===== src/rtl/riscv_run_controller.sv =====
`default_nettype none
// ============================================================================
//  Module      : riscv_run_controller
//  Description : Run/check controller for the pipelined RISC-V core. It holds
//                the core in reset, releases it to run, detects a halt
//                (a "j ." self-loop that leaves the PC stable), enforces a
//                cycle watchdog, then reads back NUM_CHK architectural
//                registers over the debug port and reports pass/fail.
//  Ports       : clk_i, rst_ni         clock, asynchronous active-low reset
//                start_i               1-cycle pulse, begins a run (IDLE/DONE)
//                core_rst_o/core_run_o core reset / running indication
//                pc_i                  core fetch PC
//                dbg_raddr_o/dbg_rdata_i debug register read (1-cycle latency)
//                exp_addr_i/exp_data_i packed check addresses / expected data
//                done_o, pass_o, timeout_o, fail_idx_o, cycle_count_o results
//  Revision    : 1.0 - initial release
// ============================================================================
module riscv_run_controller #(
    parameter int DATA_W      = 32,
    parameter int REG_AW      = 5,
    parameter int NUM_CHK     = 2,
    parameter int CYC_W       = 16,
    parameter int MAX_CYCLES  = 200,
    parameter int RST_CYCLES  = 1,
    parameter int HALT_STABLE = 4,
    localparam int FI_W       = (NUM_CHK > 1) ? $clog2(NUM_CHK) : 1
) (
    input  logic                      clk_i,
    input  logic                      rst_ni,
    input  logic                      start_i,
    output logic                      core_rst_o,
    output logic                      core_run_o,
    input  logic [DATA_W-1:0]         pc_i,
    output logic [REG_AW-1:0]         dbg_raddr_o,
    input  logic [DATA_W-1:0]         dbg_rdata_i,
    input  logic [NUM_CHK*REG_AW-1:0] exp_addr_i,
    input  logic [NUM_CHK*DATA_W-1:0] exp_data_i,
    output logic                      done_o,
    output logic                      pass_o,
    output logic                      timeout_o,
    output logic [FI_W-1:0]           fail_idx_o,
    output logic [CYC_W-1:0]          cycle_count_o
);

    // CHECK step counter spans 0..NUM_CHK; the check tables are padded to a
    // power of two so the counter indexes them without width adaptation.
    localparam int CHK_W  = $clog2(NUM_CHK + 1);
    localparam int CHK_N  = 2 ** CHK_W;
    localparam int RC_W   = (RST_CYCLES > 1) ? $clog2(RST_CYCLES) : 1;
    localparam int STAB_W = $clog2(HALT_STABLE);

    localparam logic [CYC_W-1:0]  CYC_LAST  = CYC_W'(MAX_CYCLES - 1);
    localparam logic [STAB_W-1:0] STAB_LAST = STAB_W'(HALT_STABLE - 1);
    localparam logic [RC_W-1:0]   RC_LAST   = RC_W'(RST_CYCLES - 1);
    localparam logic [CHK_W-1:0]  CHK_LAST  = CHK_W'(NUM_CHK);

    typedef enum logic [2:0] {
        S_IDLE  = 3'd0,
        S_RESET = 3'd1,
        S_RUN   = 3'd2,
        S_CHECK = 3'd3,
        S_DONE  = 3'd4
    } state_e;

    state_e              state_q;
    logic [RC_W-1:0]     rc_q;
    logic [CYC_W-1:0]    cycle_count_q;
    logic [DATA_W-1:0]   last_pc_q;
    logic [STAB_W-1:0]   stab_q;
    logic [CHK_W-1:0]    chk_q;
    logic                core_rst_q;
    logic                core_run_q;
    logic [REG_AW-1:0]   dbg_raddr_q;
    logic                done_q;
    logic                pass_q;
    logic                timeout_q;
    logic [FI_W-1:0]     fail_idx_q;

    logic [REG_AW-1:0]   chk_addr [CHK_N];
    logic [DATA_W-1:0]   chk_data [CHK_N];

    generate
        for (genvar gi = 0; gi < CHK_N; gi++) begin : g_unpack
            if (gi < NUM_CHK) begin : g_used
                assign chk_addr[gi] = exp_addr_i[gi*REG_AW +: REG_AW];
                assign chk_data[gi] = exp_data_i[gi*DATA_W +: DATA_W];
            end else begin : g_pad
                assign chk_addr[gi] = '0;
                assign chk_data[gi] = '0;
            end
        end
    endgenerate

    logic [CYC_W-1:0]  cyc_d;
    logic [STAB_W-1:0] stab_d;
    logic [CHK_W-1:0]  chk_d;
    logic [CHK_W-1:0]  cmp_idx;
    logic              halt;
    logic              wdog;
    logic              mismatch;

    always_comb begin
        cyc_d    = (cycle_count_q == '1) ? cycle_count_q : cycle_count_q + CYC_W'(1);
        stab_d   = (pc_i == last_pc_q) ? stab_q + STAB_W'(1) : '0;
        halt     = (stab_d == STAB_LAST);
        wdog     = (cyc_d == CYC_LAST);
        chk_d    = chk_q + CHK_W'(1);
        // Read data arriving in CHECK step k belongs to the address of step k-1.
        cmp_idx  = chk_q - CHK_W'(1);
        mismatch = (dbg_rdata_i != chk_data[cmp_idx]);
    end

    always_ff @(posedge clk_i or negedge rst_ni) begin
        if (!rst_ni) begin
            state_q       <= S_IDLE;
            rc_q          <= '0;
            cycle_count_q <= '0;
            last_pc_q     <= '0;
            stab_q        <= '0;
            chk_q         <= '0;
            core_rst_q    <= 1'b1;
            core_run_q    <= 1'b0;
            dbg_raddr_q   <= '0;
            done_q        <= 1'b0;
            pass_q        <= 1'b0;
            timeout_q     <= 1'b0;
            fail_idx_q    <= '0;
        end else begin
            case (state_q)
                S_IDLE, S_DONE: begin
                    if (start_i) begin
                        state_q       <= S_RESET;
                        rc_q          <= '0;
                        core_rst_q    <= 1'b1;
                        done_q        <= 1'b0;
                        pass_q        <= 1'b0;
                        timeout_q     <= 1'b0;
                        fail_idx_q    <= '0;
                        cycle_count_q <= '0;
                    end
                end
                S_RESET: begin
                    last_pc_q <= pc_i;
                    stab_q    <= '0;
                    if (rc_q == RC_LAST) begin
                        state_q    <= S_RUN;
                        core_rst_q <= 1'b0;
                        core_run_q <= 1'b1;
                    end else begin
                        rc_q <= rc_q + RC_W'(1);
                    end
                end
                S_RUN: begin
                    cycle_count_q <= cyc_d;
                    last_pc_q     <= pc_i;
                    stab_q        <= stab_d;
                    // Halt is tested first so a halt on the last watchdog
                    // cycle still gets its registers checked.
                    if (halt) begin
                        state_q     <= S_CHECK;
                        core_run_q  <= 1'b0;
                        chk_q       <= '0;
                        dbg_raddr_q <= chk_addr[0];
                    end else if (wdog) begin
                        state_q    <= S_DONE;
                        core_run_q <= 1'b0;
                        done_q     <= 1'b1;
                        timeout_q  <= 1'b1;
                        pass_q     <= 1'b0;
                    end
                end
                S_CHECK: begin
                    chk_q       <= chk_d;
                    dbg_raddr_q <= chk_addr[chk_d];
                    if (chk_q != '0) begin
                        if (mismatch) begin
                            state_q     <= S_DONE;
                            done_q      <= 1'b1;
                            pass_q      <= 1'b0;
                            fail_idx_q  <= FI_W'(cmp_idx);
                            dbg_raddr_q <= '0;
                        end else if (chk_q == CHK_LAST) begin
                            state_q     <= S_DONE;
                            done_q      <= 1'b1;
                            pass_q      <= 1'b1;
                            dbg_raddr_q <= '0;
                        end
                    end
                end
                default: begin
                    state_q    <= S_IDLE;
                    core_rst_q <= 1'b1;
                    core_run_q <= 1'b0;
                end
            endcase
        end
    end

    assign core_rst_o    = core_rst_q;
    assign core_run_o    = core_run_q;
    assign dbg_raddr_o   = dbg_raddr_q;
    assign done_o        = done_q;
    assign pass_o        = pass_q;
    assign timeout_o     = timeout_q;
    assign fail_idx_o    = fail_idx_q;
    assign cycle_count_o = cycle_count_q;

endmodule
`default_nettype wire


===== config.mk =====
export PLATFORM = asap7
export DESIGN_NAME = riscv_run_controller
export DESIGN_NICKNAME = d
export VERILOG_FILES = /design/src/rtl/riscv_run_controller.sv
export SDC_FILE = /design/constraint.sdc
export NUM_CORES = 1
export LEC_CHECK = 0
export ABC_AREA = 0
export BUFFER_PORTS_ARGS = -buffer_cell BUFx2_ASAP7_75t_R
export CAP_MARGIN = 10
export CORE_MARGIN = 1
export CORE_UTILIZATION = 54
export CORNER = TC
export DETAILED_ROUTE_END_ITERATION = 16
export PLACE_DENSITY = 0.91
export SKIP_LAST_GASP = 1
export SYNTH_ARGS = -nofsm -noshare
export SYNTH_HDL_FRONTEND = slang
export SYNTH_SLANG_ARGS = --single-unit

===== constraint.sdc =====
# times in ps, capacitances in fF
create_clock -name clk_i -period 570 [get_ports clk_i]
set_input_delay 114 -clock clk_i [delete_from_list [all_inputs] [get_ports clk_i]]
set_output_delay 114 -clock clk_i [all_outputs]
set_load 2 [all_outputs]

==> results of run 1 <==
==> kinds of logic after synthesis <==
family | count (synthesis) | synth area share
flops | 66 | 0.341
buf+inv | 107 | 0.0829
xor+xnor | 35 | 0.0765
compound gates | 162 | 0.252
simple gates | 185 | 0.247
other cells | 1 | 0.000596
==> metal layers <==
layer | track usage | part of all wire | wire length (um) | vias to the layer above
M7 | 0 | 0 | 0 | -
M5 | 0.0343 | 0.042 | 74 | 0
M4 | 0.0394 | 0.16 | 278 | 78
M3 | 0.234 | 0.48 | 840 | 540
M6 | 0 | 0 | 0 | 0
M1 | - | - | - | 2382
M2 | 0.249 | 0.32 | 563 | 3367
==> worst max-delay path, stage by stage (launching register included) <==
cell and delay, ps:
DFFASRHQNx1 61, INVx1 62, AND2x2 71, AO32x1 44
OR5x1 47, OR5x1 47, OR4x1 45, OR3x1 35
AOI21x1 24, AO222x2 34
==> flip-flops by register name, summed over array words and instances, names as in the netlist, 2 cells and up <==
| register | flops |
|---|---|
| dbg_raddr_o | 5 |
| stab_q | 2 |
| state_q | 3 |
| cycle_count_o | 16 |
| last_pc_q | 32 |
| chk_q | 2 |
==> cells in the mapped netlist (4+ instances only) <==
library cell / n / area (um^2)
INVx1: 75 / 3.28
DFFASRHQNx1: 66 / 25.0
AO21x1: 59 / 5.16
NOR2x1: 47 / 4.11
XNOR2x2: 30 / 4.81
AND4x1: 29 / 2.96
OR4x1: 28 / 2.86
BUFx2: 22 / 1.60
OA211x2: 19 / 2.22
AND3x1: 18 / 1.57
AND2x2: 16 / 1.40
OR3x1: 16 / 1.40
OA21x2: 14 / 1.43
AO32x1: 13 / 1.52
AOI21x1: 11 / 1.28
OAI21x1: 11 / 1.28
NAND2x1: 9 / 0.787
AOI221x1: 8 / 1.63
AO22x1: 7 / 0.919
OAI22x1: 7 / 1.02
OR5x1: 7 / 0.816
AO222x2: 5 / 0.875
BUFx6f: 5 / 0.729
XOR2x2: 5 / 0.802
AO221x1: 4 / 0.583
==> power groups by stage <==
stage | registers, mW | logic (mW) | clock network, mW
6_report | 0.243 | 0.482 | 0.100
5_1_grt | 0.247 | 0.501 | 0.106
4_1_cts | 0.243 | 0.480 | 0.101
3_5_place_dp | 0.247 | 0.477 | 0
3_3_place_gp | 0.244 | 0.467 | 0
2_1_floorplan | 0.236 | 0.439 | 0
==> metrics by stage <==
stage | hold slack (ps) | instance area (um^2)
finish | 59.3 | 90.5
detailed placement | 60.3 | 88.7
floorplan | 56.2 | 76.2
global placement | 58.7 | 88.7
CTS | 59.7 | 90.5
global route | 60.8 | 90.5
==> area by class of cell <==
cell class                 count  area, um^2
tie                           66        2.89
inverter                      76        3.35
sequential                    66        25.0
clock buffer                  13        1.52
fill                         661        41.2
clock inverter                 3       0.262
multi-input combinational    382        42.2
tap                           84        2.45
timing repair buffer         173        12.8
==> path summary, 6_finish.rpt <==
check	start	to	slack, ps	depth (start not counted)
min in group asynchronous	rst_ni	cycle_count_o[11]	76	1
min	pass_o	pass_o	59	1
max	chk_q[0]	dbg_raddr_o[1]	79	9
max in group asynchronous	rst_ni	stab_q[1]	372	2
min reg2reg	pass_o	pass_o	59	1
max reg2reg	chk_q[0]	dbg_raddr_o[1]	79	9
==> reports/qor.txt, run 1 <==
Run status: finished, final reports clean
Async S/R FF share, synth: 1.00
GPL Wtd Cong: 0.599
Port buffer count: 167
CTS buffer count: 9
Worst vdd rail ir drop: 3610 uV
Die Wd: 13.7 um
Cell Int Power: 0.477 mW
H-tree levels: 3
# diodes: 0
Worst-Margin Slew: 166 ps
CP required: 620 ps
# Post-CTS Setup Buffers: 0
GR Overflow Total: 0
YS warnings: 1
Mean area per synthesized cell: 0.132 um^2
Die Height: 13.7 um
Drt drc: 0
CTS Root Cell: BUFx4
Synthesized area: 73.4 um^2
Cts repair resizes: 0
Worst-path clk slew: 23 ps
Final count of hold timing violations: 0
Inst Count DP: 847
Final Non-Filler Cells: 863
Final max-slew violation count: 0
Combinational cell fraction of total power: 0.584
Max cap viols: 0
Dpl ws: 82.5 ps
Register share of total power: 0.295
Final worst path period need: 491 ps
NetSw: 0.349 mW
CTS Buffer Depth: 2
Number of routed nets with antenna violations: 0
CP arrival: 541 ps
Post-detailed-route wirelength per cell: 2.03 um
Setup CP Type: reg -> reg
Hold Crit Class: reg -> reg
Share of layout cells above drive strength 1: 0.374
Power share of the clock group: 0.122
CP max FO: 25
Power per cell area: 9130 mW/mm^2
Sw frac: 0.423
CTS sink cnt: 66
First-pass GRT wire length: 2750 um
Core Util, Final: 0.687
Most frequent cells in the layout: BUFx2, INVx1, DFFASRHQNx1, TIEHIx1, AO21x1
Layout Nets: 915
Routed WL: 1760 um
Initial Util: 0.557
Row cnt: 42
Post-synth top flop: DFFASRHQNx1
Post-route worst setup slack: 78.7 ps
Worst Skew: 5.83 ps
LEAKAGE: 62.6 nW
Core area: 132 um^2
Vias in the first global route: 6106
Crit start category: flip-flop
Sequential share of the synthesized area: 0.341
RSZ-0062 raised after global routing: no
Layout area overhead: 23.3%
Setup_tns: 0 ps
DR vias/cell: 7.38
Drt first-iter violations: 167
CTS tree: built
Worst skew pair latency: 65 ps
Fin crit share: 0.862
Max frequency: 2040 MHz
Setup violators final: 0
Detailed Place HPWL: 1390 um
Commonest non-fill, non-tap cell in the layout: BUFx2
Final Power: 0.826 mW
Drt pass-1 iters: 4
Worst slew margin: 0.482
Tot GR Track Use: 0.114
Largest net degree at the start of global routing: 39
Number of synthesized register bits: 66
Cell count after synthesis: 556
Via Count: 6367
Post-cts hold buffer count: 0
Yosys cell types: 43
Top-Level Pins: 168
CP Capture Type: flip-flop
Die area: 187 um^2
Power figures use the tool's default switching activity.
==> run 2, diff against run 1 <==
--- a/config.mk
+++ b/config.mk
@@ -12,7 +12,7 @@
 export CORE_UTILIZATION = 54
 export CORNER = TC
 export DETAILED_ROUTE_END_ITERATION = 16
-export PLACE_DENSITY = 0.91
+export PLACE_DENSITY = 0.86
 export SKIP_LAST_GASP = 1
 export SYNTH_ARGS = -nofsm -noshare
 export SYNTH_HDL_FRONTEND = slang
==> run 2 against run 1 <==
Clock skew is 1.0 ps lower. Global-route usage decreased by 0.16 points. Setup slack lost 3.7 ps. Sequential power barely moved. Clock-buffer cell count is 3 lower. First-iteration DRC count decreased by 12%. Non-clock buffer count shrank 1. Combinational power down 0.8%. Sequential share of layout area up 0.13 points. Critical endpoint is now dbg_raddr_o[2]. Clock power down 11%.
==> reports/qor.txt, run 2 (synthesis gave the netlist of run 1 again) <==
Run status: finished, final reports clean
CP dominant cell by count: OR5x1
CP bufs+invs: 1 (unchanged)
Layout area overhead: 22.7%
CTS tree: built
WL M3: 809 um (-3.7%)
LEAKAGE: 61.9 nW (-1.1%)
Row cnt: 42 (unchanged)
Share of layout cells above drive strength 1: 0.373 (-0.000805)
CP required: 616 ps (-4 ps)
Final worst path period need: 495 ps (+3.66 ps)
Fill cells: 739 (+12%)
Post-cts hold buffer count: 0 (unchanged)
H-tree levels: 3 (unchanged)
GPL Wtd Cong: 0.588 (-1.9%)
Fin crit share: 0.868 (+0.00642)
# Post-CTS Setup Buffers: 0 (unchanged)
Largest register FFs: 32 (unchanged)
Top-Level Pins: 168 (unchanged)
Max cap viols: 0 (unchanged)
CTS buffer count: 9 (unchanged)
Commonest non-fill, non-tap cell in the layout: BUFx2
CP max stage cell: DFFASRHQNx1
Setup_tns: 0 ps (unchanged)
Cell Int Power: 0.461 mW (-3.4%)
Top delay family on crit path: simple AND/OR/NAND/NOR gates
Hold WS: 59.4 ps (+0.136 ps)
Worst Skew: 4.82 ps (-1.01 ps)
Crit start category: flip-flop
Max incr delay on CP: 81 ps (+10 ps)
Combinational cell fraction of total power: 0.589 (+0.005)
Worst-path clk slew: 22 ps (about the same)
Setup CP Type: reg -> reg
# diodes: 0 (unchanged)
Power share of the clock group: 0.109 (-0.013)
CTS sink cnt: 66 (unchanged)
Most frequent cells in the layout: BUFx2, INVx1, DFFASRHQNx1, TIEHIx1, AO21x1
Via Count: 6280 (-1.4%)
Worst skew pair latency: 63 ps (-2 ps)
Cts repair resizes: 0 (unchanged)
Die area: 187 um^2 (unchanged)
M2 WL: 565 um (+0.36%)
Vias in the first global route: 6028 (-1.3%)
Top Layer Used: M5
Detailed Place HPWL: 1350 um (-2.4%)
Largest net degree at the start of global routing: 67 (+72%)
RSZ-0062 raised after global routing: no
Drt pass-1 iters: 4 (unchanged)
Final count of hold timing violations: 0 (unchanged)
Initial Util: 0.557 (unchanged)
Port buffer count: 167 (unchanged)
CP max FO: 33 (+32%)
Number of routed nets with antenna violations: 0 (unchanged)
Routed WL: 1720 um (-2.2%)
Final Non-Filler Cells: 862 (-0.12%)
Inst Count DP: 846 (-0.12%)
Top reg by flops: last_pc_q
CP Capture Type: flip-flop
GR Overflow Total: 0 (unchanged)
Register share of total power: 0.302 (+0.007)
Worst slew margin: 0.390 (-0.0922)
Layout Nets: 914 (-0.11%)
CTS Buffer Depth: 2 (unchanged)
Worst vdd rail ir drop: 3340 uV (-7.4%)
Drt drc: 0 (unchanged)
Setup violators final: 0 (unchanged)
Post-detailed-route wirelength per cell: 1.99 um (-2.1%)
Worst-Margin Slew: 195 ps (+29.5 ps)
DR vias/cell: 7.29 (-1.3%)
Die Height: 13.7 um (unchanged)
Power per cell area: 9010 mW/mm^2 (-1.3%)
M4 WL: 233 um (-16%)
Crit path cell chain: BUFx3, AND2x2, AO32x1, OR5x1, OR5x1, OR4x1, OR3x1, AOI21x1, AO222x2
Final max-slew violation count: 0 (unchanged)
Core area: 132 um^2 (unchanged)
Die Wd: 13.7 um (unchanged)
First-pass GRT wire length: 2730 um (-1.0%)
CP arrival: 541 ps (about the same)
CTS Root Cell: BUFx4
NetSw: 0.351 mW (+0.46%)
Drt first-iter violations: 147 (-12%)
Max frequency: 2020 MHz (-0.74%)
Tot GR Track Use: 0.112 (-0.00159)
Hold Crit Class: reg -> reg
Sw frac: 0.432 (+0.00956)
-- run 2: area by class of cell --
class / count / area [um^2] / area share
clock inverters: 6 / 0.510 / 0.00567
tie cells: 66 / 2.89 / 0.0321
flip-flops and latches: 66 / 25.0 / 0.278
clock buffers: 10 / 0.991 / 0.0110
inverters: 76 / 3.35 / 0.0372
repair buffers: 172 / 12.6 / 0.140
multi-input cells: 382 / 42.2 / 0.469
well taps: 84 / 2.45 / 0.0272
-- run 2: stage by stage --
step / worst slack [ps] / util / area [um^2] / power [mW]
floorplan: 142 / - / 76.2 / 0.675
global placement: 88.1 / 0.673 / 88.6 / 0.711
detailed placement: 81.6 / 0.673 / 88.6 / 0.722
CTS: 78.4 / 0.684 / 90.1 / 0.811
global route: 60.5 / 0.684 / 90.1 / 0.843
finish: 75.0 / 0.684 / 90.1 / 0.811
-- run 2: power groups by stage --
stage	clock network [mW]	registers [mW]	logic [mW]
floorplan	0	0.236	0.439
global placement	0	0.246	0.465
detailed placement	0	0.248	0.475
CTS	0.0901	0.244	0.476
global route	0.0940	0.249	0.501
finish	0.0887	0.245	0.478
-- run 2: worst paths after layout --
| path | from | slack [ps] | end | depth (start not counted) |
|---|---|---|---|---|
| max | chk_q[1] | 75 | dbg_raddr_o[2] | 9 |
| min | stab_q[0] | 59 | stab_q[0] | 1 |
| max reg2reg | chk_q[1] | 75 | dbg_raddr_o[2] | 9 |
| min reg2reg | stab_q[0] | 59 | stab_q[0] | 1 |
| max in group asynchronous | rst_ni | 370 | last_pc_q[13] | 2 |
| min in group asynchronous | rst_ni | 76 | cycle_count_o[2] | 1 |
-- run 2: worst reg2reg max path: stages, from the launching register on --
cell	delay (ps)
DFFASRHQNx1	81
BUFx3	53
AND2x2	62
AO32x1	48
OR5x1	47
OR5x1	48
OR4x1	45
OR3x1	36
AOI21x1	25
AO222x2	35
-- run 2: metal layers --
metal,up-vias,GRT usage
M1,2380,-
M2,3327,0.248
M5,0,0.0484
M6,0,0
M4,95,0.0300
M7,-,0
M3,478,0.225
==> run 3, diff against run 2 <==
--- a/config.mk
+++ b/config.mk
@@ -12,7 +12,8 @@
 export CORE_UTILIZATION = 54
 export CORNER = TC
 export DETAILED_ROUTE_END_ITERATION = 16
-export PLACE_DENSITY = 0.86
+export PLACE_DENSITY = 0.88
+export SETUP_SLACK_MARGIN = 15.0
 export SKIP_LAST_GASP = 1
 export SYNTH_ARGS = -nofsm -noshare
 export SYNTH_HDL_FRONTEND = slang
==> run 3 against run 2 <==
Via count increased by 0.89%. Utilization increased by 0.35 points. Combinational power about the same. Clock power increased by 25%. Power increased by 2.9%. Worst hold slack improved by 0.46 ps. First-iteration DRC count increased by 7.5%. Final area increased by 0.52%. Largest cell class unchanged. Highest routed layer unchanged.
==> reports/qor.txt, run 3 (synthesis gave the netlist of run 1 again) <==
Fin crit share: 0.864 (-0.00488)
Worst hold endpoint: stab_q[0]
Final worst path period need: 492 ps (-2.78 ps)
Core area: 132 um^2 (unchanged)
Number of routed nets with antenna violations: 0 (unchanged)
Hold Crit Class: reg -> reg
Commonest non-fill, non-tap cell in the layout: BUFx2
Post-detailed-route wirelength per cell: 2.03 um (+2.0%)
Drt drc: 0 (unchanged)
Area post-placement: 88.6 um^2 (unchanged)
CP bufs+invs: 1 (unchanged)
Die Wd: 13.7 um (unchanged)
Drt pass-1 iters: 4 (unchanged)
Post-route worst setup slack: 77.8 ps (+2.78 ps)
RSZ-0062 raised after global routing: no
Multi-input gate area: 42.2 um^2 (unchanged)
Worst skew pair latency: 63 ps (about the same)
Dpl ws: 82.6 ps (+1.02 ps)
R2R depth: 9 (unchanged)
Final max-slew violation count: 0 (unchanged)
CTS sink cnt: 66 (unchanged)
Initial Util: 0.557 (unchanged)
Max cap viols: 0 (unchanged)
FF-to-FF setup slack: 78 ps (+3 ps)
Post-cts hold buffer count: 0 (unchanged)
Top-Level Pins: 168 (unchanged)
RR Startpoint: chk_q[0]
Drt first-iter violations: 158 (+7.5%)
Max frequency: 2030 MHz (+0.56%)
Run status: finished, final reports clean
Final count of hold timing violations: 0 (unchanged)
Worst-Margin Slew: 216 ps (+20.7 ps)
Share of layout cells above drive strength 1: 0.373 (unchanged)
Worst vdd rail ir drop: 3900 uV (+17%)
CTS Root Cell: BUFx4
Die Height: 13.7 um (unchanged)
FF/Latch Area: 25.0 um^2 (unchanged)
Layout Nets: 914 (unchanged)
Crit start category: flip-flop
Detailed Place HPWL: 1360 um (+0.84%)
Largest net degree at the start of global routing: 67 (unchanged)
Worst slew margin: 0.325 (-0.0646)
Vias in the first global route: 6088 (+1.0%)
GPL Wtd Cong: 0.598 (+1.7%)
CTS Buffer Depth: 2 (unchanged)
CP arrival: 538 ps (-3 ps)
DR vias/cell: 7.35 (+0.89%)
Die area: 187 um^2 (unchanged)
Worst-path clk slew: 22 ps (about the same)
Hold wc startpoint: stab_q[0]
Cell count along the critical path: 9 (unchanged)
First-pass GRT wire length: 2770 um (+1.6%)
LEAKAGE: 62.8 nW (+1.3%)
CTS buffer count: 9 (unchanged)
Routed WL: 1750 um (+2.0%)
R2r endpoint: dbg_raddr_o[4]
Setup_tns: 0 ps (unchanged)
CTS tree: built
CP required: 616 ps (about the same)
Fill cells: 697 (-5.7%)
Cts repair resizes: 0 (unchanged)
Setup violators final: 0 (unchanged)
Row cnt: 42 (unchanged)
Final Power: 0.835 mW (+2.9%)
Max incr delay on CP: 69 ps (-12 ps)
Layout area overhead: 23.4%
Worst Skew: 4.48 ps (-0.340 ps)
CP Capture Type: flip-flop
Power per cell area: 9220 mW/mm^2 (+2.4%)
Via Count: 6336 (+0.89%)
Tot GR Track Use: 0.114 (+0.00144)
Largest register FFs: 32 (unchanged)
CP dominant cell by count: OR5x1
Setup CP Type: reg -> reg
GR Overflow Total: 0 (unchanged)
Most frequent cells in the layout: BUFx2, INVx1, DFFASRHQNx1, TIEHIx1, AO21x1
Worst hold path depth: 1 (unchanged)
# Post-CTS Setup Buffers: 0 (unchanged)
Top delay family on crit path: simple AND/OR/NAND/NOR gates
# diodes: 0 (unchanged)
Final Cell Area: 90.5 um^2 (+0.52%)
CP max stage cell: AND2x2
Crit path cell chain: INVx1, AND2x2, AO32x1, OR5x1, OR5x1, OR4x1, OR3x1, AOI21x1, AO222x2
CP max FO: 24 (-27%)
H-tree levels: 3 (unchanged)
Hold WS: 59.9 ps (+0.456 ps)
Port buffer count: 167 (unchanged)
Top reg by flops: last_pc_q
-- run 3: cell types whose count changed in the layout (fill, tap and decap cells not counted) --
cell    before  now
BUFx10       0    4
INVx3        4    2
INVx5        2    0
-- run 3: worst max-delay path by stage --
| stage | startpoint | endpoint | slack [ps] |
|---|---|---|---|
| detailed placement | chk_q[0] | dbg_raddr_o[4] | 83 |
| finish | chk_q[0] | dbg_raddr_o[4] | 78 |
| CTS | chk_q[0] | dbg_raddr_o[4] | 80 |
| global placement | chk_q[0] | dbg_raddr_o[3] | 90 |
| global route | chk_q[0] | dbg_raddr_o[4] | 58 |
| floorplan | pc_i[7] | dbg_raddr_o[0] | 142 |
-- run 3: power by group --
part	total [mW]	leakage (nW)	internal, mW	switching (mW)
Combinational	0.480	49.5	0.234	0.246
Clock	0.111	2.55	0.0607	0.0504
Sequential	0.244	10.7	0.193	0.0516
-- run 3: metrics by stage --
step / std cells / util
finish: 862 / 0.688
global route: 862 / 0.688
CTS: 862 / 0.688
detailed placement: 846 / 0.673
global placement: 846 / 0.673
floorplan: 621 / -
-- run 3: metal layers --
layer	wire [um]	track usage	up-vias
M2	546	0.250	3361
M4	240	0.0296	98
M7	0	0	-
M1	-	-	2380
M6	0	0	0
M5	97	0.0425	0
M3	866	0.234	497
-- run 3: layout make-up --
| class | count | share of cell area |
|---|---|---|
| Tap cell | 84 | 0.0271 |
| Inverter | 76 | 0.0370 |
| Multi-Input combinational cell | 382 | 0.467 |
| Sequential cell | 66 | 0.276 |
| Clock inverter | 2 | 0.00177 |
| Timing Repair Buffer | 172 | 0.139 |
| Clock buffer | 14 | 0.0200 |
| Tie cell | 66 | 0.0319 |
